**src/rtl/adder_stream_ctrl.sv**
```systemverilog
// Operand collector and result streamer for the external multi-precision adder.
// Loads A then B word by word, holds them for the settle window, then streams the sum out.
module adder_stream_ctrl #(
    parameter int ADDER_WIDTH = 128,
    parameter int WORD_WIDTH  = 32,
    parameter int ADD_CYCLES  = 2
) (
    input  logic                   iClk,
    input  logic                   iRst,
    input  logic [WORD_WIDTH-1:0]  iData,
    input  logic                   iValid,
    input  logic                   iCin,
    output logic                   oReady,
    output logic [WORD_WIDTH-1:0]  oData,
    output logic                   oValid,
    output logic                   oLast,
    output logic                   oCout,
    input  logic                   iReady,
    output logic [ADDER_WIDTH-1:0] oAdderA,
    output logic [ADDER_WIDTH-1:0] oAdderB,
    output logic                   oAdderC,
    input  logic [ADDER_WIDTH-1:0] iAdderSum,
    input  logic                   iAdderC
);

    localparam int N  = ADDER_WIDTH / WORD_WIDTH;
    localparam int CW = (N > 1) ? $clog2(N) : 1;
    localparam logic [CW-1:0] LAST_WORD   = CW'(N - 1);
    localparam logic [3:0]    SETTLE_LAST = 4'(ADD_CYCLES - 1);

    typedef enum logic [1:0] {
        LOAD_A,
        LOAD_B,
        ADD,
        SEND
    } state_t;

    state_t                 state, state_nxt;
    logic [CW-1:0]          word_cnt, word_cnt_nxt;
    logic [3:0]             settle_cnt, settle_cnt_nxt;
    logic [ADDER_WIDTH-1:0] a_reg, b_reg, result_reg;
    logic                   cin_reg, cout_reg;

    logic in_fire, out_fire, last_word, settle_done;

    assign oReady      = (state == LOAD_A) || (state == LOAD_B);
    assign oValid      = (state == SEND);
    assign in_fire     = iValid && oReady;
    assign out_fire    = oValid && iReady;
    assign last_word   = (word_cnt == LAST_WORD);
    assign settle_done = (state == ADD) && (settle_cnt == SETTLE_LAST);

    assign oData   = result_reg[word_cnt*WORD_WIDTH +: WORD_WIDTH];
    assign oLast   = oValid && last_word;
    assign oCout   = cout_reg;
    assign oAdderA = a_reg;
    assign oAdderB = b_reg;
    assign oAdderC = cin_reg;

    always_ff @(posedge iClk or posedge iRst) begin
        if (iRst) begin
            state      <= LOAD_A;
            word_cnt   <= '0;
            settle_cnt <= '0;
        end else begin
            state      <= state_nxt;
            word_cnt   <= word_cnt_nxt;
            settle_cnt <= settle_cnt_nxt;
        end
    end

    always_comb begin
        state_nxt      = state;
        word_cnt_nxt   = word_cnt;
        settle_cnt_nxt = settle_cnt;
        case (state)
            LOAD_A: begin
                if (in_fire) begin
                    if (last_word) begin
                        state_nxt    = LOAD_B;
                        word_cnt_nxt = '0;
                    end else begin
                        word_cnt_nxt = word_cnt + 1'b1;
                    end
                end
            end
            LOAD_B: begin
                if (in_fire) begin
                    if (last_word) begin
                        state_nxt      = ADD;
                        word_cnt_nxt   = '0;
                        settle_cnt_nxt = '0;
                    end else begin
                        word_cnt_nxt = word_cnt + 1'b1;
                    end
                end
            end
            ADD: begin
                if (settle_done) begin
                    state_nxt      = SEND;
                    word_cnt_nxt   = '0;
                    settle_cnt_nxt = '0;
                end else begin
                    settle_cnt_nxt = settle_cnt + 1'b1;
                end
            end
            SEND: begin
                if (out_fire) begin
                    if (last_word) begin
                        state_nxt    = LOAD_A;
                        word_cnt_nxt = '0;
                    end else begin
                        word_cnt_nxt = word_cnt + 1'b1;
                    end
                end
            end
            default: begin
                state_nxt      = LOAD_A;
                word_cnt_nxt   = '0;
                settle_cnt_nxt = '0;
            end
        endcase
    end

    // Operands only move while loading, so the adder inputs are frozen for the whole ADD window
    always_ff @(posedge iClk or posedge iRst) begin
        if (iRst) begin
            a_reg      <= '0;
            b_reg      <= '0;
            result_reg <= '0;
            cin_reg    <= 1'b0;
            cout_reg   <= 1'b0;
        end else begin
            if (in_fire && (state == LOAD_A)) begin
                a_reg[word_cnt*WORD_WIDTH +: WORD_WIDTH] <= iData;
                if (word_cnt == '0) begin
                    cin_reg <= iCin;
                end
            end
            if (in_fire && (state == LOAD_B)) begin
                b_reg[word_cnt*WORD_WIDTH +: WORD_WIDTH] <= iData;
            end
            if (settle_done) begin
                result_reg <= iAdderSum;
                cout_reg   <= iAdderC;
            end
        end
    end

endmodule

```
**config.mk**
```make
export PLATFORM = ihp-sg13g2
export DESIGN_NAME = adder_stream_ctrl
export DESIGN_NICKNAME = d
export VERILOG_FILES = /design/src/rtl/adder_stream_ctrl.sv
export SDC_FILE = /design/constraint.sdc
export NUM_CORES = 1
export LEC_CHECK = 0
export CAP_MARGIN = 20
export CORE_MARGIN = 25
export CORE_UTILIZATION = 30
export CTS_CLUSTER_DIAMETER = 100
export DETAILED_ROUTE_END_ITERATION = 16
export DONT_BUFFER_PORTS = 1
export PLACE_DENSITY_LB_ADDON = 0.05
export SLEW_MARGIN = 25
export SYNTH_ARGS = -nofsm -noshare
export SYNTH_HDL_FRONTEND = slang
export SYNTH_SLANG_ARGS = --single-unit
```
**constraint.sdc**
```tcl
create_clock -name iClk -period 8.7 [get_ports iClk]
set_input_delay 1.74 -clock iClk [delete_from_list [all_inputs] [get_ports iClk]]
set_output_delay 1.74 -clock iClk [all_outputs]
set_load 0.05 [all_outputs]
```
==> results of run 1 <==
-- report_power, final --
group          total [W]  switching (W)  internal, W
clock network    0.00164       0.000552      0.00109
logic            0.00135       0.000617     0.000736
registers        0.00510        0.00145      0.00366
-- path summary, 6_finish.rpt --
kind                       cells after the start             to  slack, ps          start
max                                            3      oData[22]       5190    word_cnt[1]
min                                            1  settle_cnt[3]        300  settle_cnt[3]
max reg2reg                                    9  result_reg[5]       5810       state[1]
min reg2reg                                    1  settle_cnt[3]        300  settle_cnt[3]
max in group asynchronous                      8   oAdderA[111]       5490           iRst
min in group asynchronous                      2          oCout       1830           iRst
-- metrics by stage --
step	total power (W)	setup slack [ps]	area [um^2]	cells
final	0.00810	5190	32000	1068
after global placement	0.00652	5010	29000	1000
after floorplan	0.00614	124	29300	952
after detailed placement	0.00653	4970	29000	1000
after CTS	0.00818	5100	32000	1068
after global routing	0.00837	5070	32000	1068
-- area by class of cell --
type	count	area share, %
timing repair buffer	133	3.01
clock inverter	3	0.0680
inverter	4	0.0737
multi-input combinational	469	27.4
sequential	394	60.3
clock buffer	65	9.21
-- routing by layer --
layer | global-route usage [%] | part of all wire, % | up-vias
Metal1 | - | - | 3995
Metal2 | 16.1 | 50 | 3986
Metal3 | 12.5 | 49 | 33
Metal4 | 0 | 0.33 | 0
Metal5 | 0 | 0 | -
-- worst max-delay path: stages (launching register included) --
cell and delay [ps]:
dfrbpq_1 250, buf_1 260, buf_1 450, mux4_1 520
-- layout by cell type (no fill, tap or decap) --
cell,Yosys,routed
dfrbpq_1,394,394
mux2_2,2,2
nand2b_2,2,2
a21oi_1,1,1
o21ai_1,8,8
mux2_1,385,385
nand2_1,5,5
and4_1,1,1
nor2b_1,1,1
nor3_2,2,2
nand2b_1,3,3
nor2_2,4,4
xor2_1,1,1
nand3_1,3,3
and2_1,1,1
nor2b_2,1,1
nand2_2,1,1
nand3b_1,4,4
inv_2,1,4
nor2_1,4,4
nor3_1,3,3
or2_1,1,1
nand4_1,1,1
buf_16,2,65
inv_1,3,3
buf_1,36,133
a21o_1,3,3
mux4_1,32,32
-- logic make-up after synthesis --
logic type                Yosys count  share of synthesized area (%)
AOI/OAI and AO/OA                  12                          0.408
and+or+nand+nor                    37                           1.29
xor gates and xnor gates            1                         0.0495
DFF                               394                           65.8
muxes                             419                           28.1
buffers and inverters              89                           4.38
==> metrics.csv, run 1 <==
stage;metric;value;unit
placed_design;Final HPWL DP;59100;um
routing;wire length on Metal2;36800;um
final_layout;register area;19300;um^2
sta;skew final;3.57;ps
power;peak supply drop;1210;uV
routing;via count;8014;
clock_tree;# H-tree levels;3;
logic_synthesis;cell count after synthesis;952;
clock_tree;CTS tree;done;
power;Pleak;4300;nW
global_routing;GRT Residual Overflow;0;
clock_tree;clock buffer depth;3;
final_layout;Multi-input gate area;8760;um^2
logic_synthesis;post-synthesis net count;1118;
logic_synthesis;Ys Warns;1;
critical_path;worst-path maximum fanout;8;
worst_hold_path;Hold Crit Class;flop to flop;
clock_tree;CTS buffer count;59;
routing;drt first pass iters;4;
sta;max-fanout violation count;0;
placed_design;Placer Congestion;0.575;
global_routing;initial antenna violation count;0;
logic_synthesis;mapped cell area;29300;um^2
sta;WHS;303;ps
sta;max-slew violations;0;
routing;WL/cell;68.5;um
sta;Worst-Margin Slew;1140;ps
critical_path;Crit. End Element;output pin;
logic_synthesis;Yosys top cell by area;dfrbpq_1;
global_routing;vias in the first global route;9219;
logic_synthesis;most common cell in the netlist;dfrbpq_1;
floorplanning;# Taps;0;
global_routing;first-pass GRT wire length;98300;um
final_layout;ratio of cells with drive above 1 in the final layout;7.58;%
sta;Sum Neg Setup Slack;0;ps
global_routing;total global-route track usage;7.07;%
logic_synthesis;Synth top cells by count;dfrbpq_1 (394), mux2_1 (385), buf_1 (36), mux4_1 (32), buf_8 (30);
routing;routed wl Metal4;240;um
final_layout;ant diodes;0;
sta;period utilization;40.4;%
flow_run;Max Cap Viol;0;
floorplanning;Die Y;363;um
clock_tree;Root Driver;buf_16;
global_routing;largest net degree at the start of global routing;9;
floorplanning;initial core utilization;30.3;%
clock_tree;Clk Latency, worst-skew pair;290;ps
power;Pwr Density;253;nW/um^2
logic_synthesis;Yosys reg bits;394;
final_layout;Layout Area Growth over Synthesis;9.11;%
sta;RSZ-0062 raised after global routing;false;
clock_tree;Clock transition at path regs;20;ps
sta;Max Freq;285;MHz
routing;DR WL Metal3;36200;um
sta;Final min period;3510;ps
floorplanning;core area;96700;um^2
sta;Setup-failing EPs final;0;
clock_tree;postcts setup bufs;0;
routing;residual DRC count;0;
sta;Rel. slew slack;54.7;%
logic_synthesis;Synth top area share;65.8;%
clock_tree;CTS Hold Bufs;0;
logic_synthesis;top_reg_cell synth;dfrbpq_1;
critical_path;CP required;6960;ps
logic_synthesis;register area share after synthesis;65.8;%
placed_design;I/O Buffers;0;
routing;via/cell ratio;7.50;
run_status;status;finished, final reports clean;
logic_synthesis;Synth cell types;31;
routing;Iteration-0 DRC Markers;321;
floorplanning;FP Rows;82;
clock_tree;CTS sink cnt;394;
final_layout;Layout Utilization;33.1;%
final_layout;Final #Nets;1227;
critical_path;WP data arrival;1770;ps
critical_path;Worst setup SP type;flop;
sta;final hold viol count;0;
routing;post-route ant nets;0;
final_layout;filler cell count;5829;
floorplanning;Die W;363;um
floorplanning;die area;132000;um^2
critical_path;worst setup path class;flop to output pin;
clock_tree;post_cts resized;0;
routing;drt total wl;73200;um
logic_synthesis;post-synthesis average cell area;30.8;um^2
floorplanning;I/O pin total;459;
logic_synthesis;Area contributors post-synth;dfrbpq_1 (66%), mux2_1 (24%), mux4_1 (4.2%);
Power figures use the tool's default switching activity.
==> run 2, diff against run 1 <==
Clock period 8.7 ns to 3.5 ns, I/O delays scaled along.
==> run 2 against run 1 <==
Clock power grew to 2.5 times the previous value; core utilization up 0.075 points; flip-flop and latch count did not move; non-clock buffer count rose by 4; largest power group unchanged.
==> metrics.csv, run 2 (synthesis results as in run 1) <==
stage;metric;value;unit
floorplanning;I/O pin total;459;
sta;Final min period;2370;ps
global_routing;vias in the first global route;9290;
final_layout;Layout Area Growth over Synthesis;9.35;%
clock_tree;CTS Hold Bufs;0;
clock_tree;clock buffer depth;3;
routing;residual DRC count;0;
routing;WL/cell;68.3;um
critical_path;CP required;2800;ps
worst_hold_path;HP Start;result_reg[18];
critical_path;worst setup path class;flop to output pin;
sta;Worst-Margin Slew;847;ps
sta;worst setup margin;1130;ps
floorplanning;FP Rows;82;
critical_path;R2R depth;6;
floorplanning;die area;132000;um^2
routing;post-route ant nets;0;
power;P_sw;0.00650;W
clock_tree;postcts setup bufs;0;
final_layout;Non-Filler Instances;1072;
floorplanning;core area;96700;um^2
power;logic gate share of total power;16.7;%
final_layout;Final #Nets;1231;
clock_tree;CTS tree;done;
clock_tree;post_cts resized;0;
placed_design;dpl ws;1370;ps
placed_design;Final HPWL DP;58800;um
power;Pleak;4300;nW
clock_tree;CTS buffer count;59;
sta;final hold viol count;0;
floorplanning;Die Y;363;um
sta;skew final;7.28;ps
run_status;status;finished, final reports clean;
clock_tree;Clock transition at path regs;30;ps
routing;Iteration-0 DRC Markers;400;
floorplanning;Die W;363;um
critical_path;worst-path maximum fanout;8;
routing;via count;8126;
routing;drt total wl;73300;um
critical_path;CP Buf/Inv Count;2;
final_layout;most common cell after layout, fill and taps aside;dfrbpq_1;
global_routing;GRT Residual Overflow;0;
routing;drt first pass iters;4;
critical_path;Crit Reg-Reg Startpoint;state[1];
worst_hold_path;Hold Crit Class;flop to flop;
placed_design;Placer Congestion;0.584;
clock_tree;CTS sink cnt;394;
clock_tree;Root Driver;buf_16;
critical_path;Worst setup SP type;flop;
power;peak supply drop;3820;uV
clock_tree;# H-tree levels;3;
sta;period utilization;67.7;%
global_routing;total global-route track usage;7.13;%
clock_tree;Clk Latency, worst-skew pair;290;ps
worst_hold_path;Hold Path Sink;result_reg[18];
floorplanning;initial core utilization;30.3;%
placed_design;I/O Buffers;0;
critical_path;max incr delay on CP;510;ps
sta;WHS;313;ps
critical_path;CP delay by family, top;buffers and inverters;
global_routing;first-pass GRT wire length;99400;um
final_layout;ratio of cells with drive above 1 in the final layout;8.49;%
final_layout;Layout Utilization;33.2;%
global_routing;largest net degree at the start of global routing;9;
floorplanning;# Taps;0;
power;Internal Pwr Total;0.0136;W
critical_path;Cell Chain, Critical Path;buf_2, buf_1, mux4_1;
final_layout;ant diodes;0;
critical_path;WP data arrival;1670;ps
final_layout;commonest cells after routing, fill and taps aside;dfrbpq_1 (394), mux2_1 (385), buf_1 (127), buf_16 (65), mux4_1 (32);
power;Seq pwr share;62.9;%
sta;Sum Neg Setup Slack;0;ps
sta;RSZ-0062 raised after global routing;false;
worst_hold_path;WHS Path Cells;1;
critical_path;Crit. End Element;output pin;
sta;Rel. slew slack;66.2;%
sta;Setup-failing EPs final;0;
critical_path;reg2reg end;result_reg[119];
power;Pwr Density;628;nW/um^2
routing;via/cell ratio;7.58;
sta;max-fanout violation count;0;
sta;max-slew violations;0;
sta;Max Freq;422;MHz
critical_path;reg-to-reg slack, setup;1520;ps
critical_path;CP max stage cell;mux4_1;
power;Clock Power Share;20.4;%
power;switching share of power;32.2;%
flow_run;Max Cap Viol;0;
global_routing;initial antenna violation count;0;
placed_design;placed insts;1004;
## run 2: power by group through the flow
| stage | clock network, W | logic [W] | registers (W) |
|---|---|---|---|
| CTS | 0.00415 | 0.00341 | 0.0128 |
| detailed placement | 0 | 0.00341 | 0.0128 |
| finish | 0.00410 | 0.00337 | 0.0127 |
| global placement | 0 | 0.00338 | 0.0128 |
| global route | 0.00431 | 0.00361 | 0.0130 |
| floorplan | 0 | 0.00308 | 0.0120 |
## run 2: how the worst max path moves through the flow
stage / start / end / slack [ps] / cells after the start
after floorplan: iRst / oAdderA[0] / 890 / 1
after global placement: word_cnt[1] / oData[2] / 1400 / 3
after detailed placement: word_cnt[0] / oData[4] / 1370 / 3
after CTS: word_cnt[0] / oData[4] / 1000 / 3
after global routing: word_cnt[0] / oData[3] / 900 / 3
final: word_cnt[1] / oData[2] / 1130 / 3
## run 2: area by class of cell
type / count / area (um^2)
multi-input combinational: 469 / 8760
clock buffer: 66 / 2970
fill: 5811 / 64600
clock inverter: 2 / 12.7
inverter: 4 / 29.0
sequential: 394 / 19300
timing repair buffer: 137 / 1020
## run 2: per-layer routing
metal	global-route usage, %	wire (um)	up-vias
Metal4	0	345	0
Metal2	16.2	36800	4086
Metal5	0	0	-
Metal3	12.6	36100	41
Metal1	-	-	3999
## run 2: stage by stage
step | power, W | instance area [um^2]
after global routing | 0.0209 | 32100
final | 0.0201 | 32100
after CTS | 0.0204 | 32100
after floorplan | 0.0151 | 29400
after global placement | 0.0162 | 29100
after detailed placement | 0.0162 | 29100
==> run 3, diff against run 2 <==
Settings changed: ABC_AREA set to 1.
Clock period 3.5 ns to 2.45 ns, I/O delays scaled along.
==> run 3 against run 2 <==
Wire length is 8.3% higher; area after synthesis shrank 2.1%; non-clock buffer count increased by 73; cell area rose by 0.21%; via count grew 26%; sequential share of layout area shrank 0.13 points; first-iteration DRC count is 12% lower; final cell count grew 41%; global-route usage rose by 0.71 points; worst hold slack improved by 1.4 ps; sequential power rose by 42%.
==> metrics.csv, run 3 <==
stage;metric;value;unit
power;logic gate share of total power;15.7;%
placed_design;Placer Congestion;0.573;
final_layout;commonest cells after routing, fill and taps aside;dfrbpq_1 (394), buf_1 (186), nand2_1 (181), nor2_1 (139), o21ai_1 (131);
logic_synthesis;Synth top area share;67.2;%
sta;Setup-failing EPs final;0;
final_layout;Layout Area Growth over Synthesis;12.0;%
worst_hold_path;WHS Path Cells;1;
floorplanning;Die W;359;um
logic_synthesis;mapped cell area;28700;um^2
power;Pwr Density;886;nW/um^2
sta;period utilization;85.7;%
routing;post-route ant nets;0;
power;peak supply drop;6560;uV
logic_synthesis;Area contributors post-synth;dfrbpq_1 (67%), mux2_1 (8.2%), nand2_1 (4.6%);
clock_tree;CTS sink cnt;394;
critical_path;worst setup path class;flop to output pin;
floorplanning;core area;94500;um^2
final_layout;ratio of cells with drive above 1 in the final layout;6.49;%
logic_synthesis;Ys Warns;1;
clock_tree;CTS Hold Bufs;0;
global_routing;initial antenna violation count;0;
sta;max-fanout violation count;0;
sta;Final min period;2100;ps
critical_path;Worst setup SP type;flop;
final_layout;ant diodes;0;
critical_path;Crit. End Element;output pin;
power;switching share of power;34.6;%
sta;worst setup margin;350;ps
sta;final hold viol count;0;
power;Design Power;0.0285;W
clock_tree;CTS buffer count;60;
sta;Sum Neg Setup Slack;0;ps
clock_tree;# H-tree levels;3;
clock_tree;Clock transition at path regs;30;ps
critical_path;WP data arrival;1610;ps
logic_synthesis;post-synthesis net count;1485;
placed_design;I/O Buffers;0;
sta;RSZ-0062 raised after global routing;false;
logic_synthesis;post-synthesis average cell area;21.8;um^2
routing;WL/cell;52.5;um
global_routing;total global-route track usage;7.83;%
power;Pleak;4120;nW
clock_tree;post_cts resized;0;
final_layout;Final #Nets;1669;
clock_tree;Root Driver;buf_16;
power;Seq pwr share;63.2;%
clock_tree;postcts setup bufs;0;
logic_synthesis;Synth cell types;20;
sta;Max Freq;476;MHz
worst_hold_path;Hold Crit Class;flop to flop;
sta;skew final;5.78;ps
logic_synthesis;most common cell in the netlist;dfrbpq_1;
routing;via/cell ratio;6.79;
floorplanning;Die Y;359;um
clock_tree;Clk Latency, worst-skew pair;290;ps
power;P_sw;0.00985;W
power;Clock Power Share;21.0;%
logic_synthesis;Yosys top cell by area;dfrbpq_1;
global_routing;GRT Residual Overflow;0;
logic_synthesis;register area share after synthesis;67.2;%
critical_path;R2R depth;7;
floorplanning;initial core utilization;30.4;%
floorplanning;die area;129000;um^2
clock_tree;clock buffer depth;3;
critical_path;CP required;1960;ps
final_layout;Layout Utilization;34.0;%
logic_synthesis;Synth top cells by count;dfrbpq_1 (394), nand2_1 (181), nor2_1 (139), o21ai_1 (131);
clock_tree;CTS tree;done;
global_routing;vias in the first global route;11174;
global_routing;largest net degree at the start of global routing;9;
run_status;status;finished, final reports clean;
sta;Worst-Margin Slew;406;ps
flow_run;Max Cap Viol;0;
routing;residual DRC count;0;
placed_design;dpl ws;593;ps
logic_synthesis;Yosys reg bits;394;
sta;max-slew violations;0;
routing;drt total wl;79400;um
global_routing;first-pass GRT wire length;107000;um
routing;via count;10262;
final_layout;filler cell count;5862;
logic_synthesis;cell count after synthesis;1319;
power;Internal Pwr Total;0.0186;W
logic_synthesis;top_reg_cell synth;dfrbpq_1;
final_layout;most common cell after layout, fill and taps aside;dfrbpq_1;
routing;Iteration-0 DRC Markers;352;
floorplanning;FP Rows;81;
routing;drt first pass iters;4;
critical_path;worst-path maximum fanout;8;
floorplanning;I/O pin total;459;
placed_design;Final HPWL DP;63300;um
floorplanning;# Taps;0;
sta;Rel. slew slack;83.8;%
-- run 3: changes by cell type in the layout (fill, tap and decap cells not counted), sizes merged, moves of 75 or more --
cell / change
nand2: +176
nor2: +134
buf: +75
a21oi: +129
o21ai: +123
mux2: -257
-- run 3: worst max-delay path, stage by stage, from the launching register on --
cell and delay [ps]:
dfrbpq_1 220, nor2b_1 350, buf_4 220, buf_1 190, a22oi_1 100, nand2_1 230
-- run 3: path summary, 6_finish.rpt --
check                                    start              to  slack [ps]
worst max-delay path               word_cnt[1]       oData[29]         350
worst min-delay path            result_reg[18]  result_reg[18]         310
worst max register to register     word_cnt[0]      oAdderB[2]         740
worst min register to register  result_reg[18]  result_reg[18]         310
max in group asynchronous                 iRst   result_reg[2]        1350
min in group asynchronous                 iRst  result_reg[38]         370
-- run 3: cells by family (layout without fill, tap and decap cells) --
family	after synthesis	after routing	share of synthesized area, %
DFF	394	394	67.2
and+or+nand+nor	337	337	8.66
AOI/OAI and AO/OA	325	325	10.7
buffers and inverters	132	324	5.19
muxes	130	130	8.21
xor gates and xnor gates	1	1	0.0505
-- run 3: through the flow --
step                cell area [um^2]  hold WS [ps]  cells
CTS                            32200           255   1511
global placement               29100           293   1441
finish                         32200           314   1511
global route                   32200           250   1511
floorplan                      28700           276   1319
detailed placement             29100           299   1441
-- run 3: layout make-up --
type                            count  area, um^2  share of cell area (%)
Sequential cell                   394       19300                    60.0
Clock buffer                       68        3040                    9.46
Multi-Input combinational cell    793        7930                    24.6
Timing Repair Buffer              210        1630                    5.08
Clock inverter                      2        10.9                  0.0339
Inverter                           44         247                   0.767
-- run 3: routing by layer --
metal | global-route usage, % | vias up | wire length [um]
Metal1 | - | 5209 | -
Metal2 | 15.0 | 4997 | 34000
Metal3 | 16.1 | 54 | 45000
Metal4 | 0 | 2 | 256
Metal5 | 0 | - | 99
-- run 3: power by group through the flow --
stage / Combinational [W] / Sequential (W) / Clock (W)
after floorplan: 0.00375 / 0.0171 / 0
after global placement: 0.00447 / 0.0183 / 0
after detailed placement: 0.00455 / 0.0182 / 0
after CTS: 0.00456 / 0.0181 / 0.00607
after global routing: 0.00502 / 0.0184 / 0.00631
final: 0.00448 / 0.0180 / 0.00599
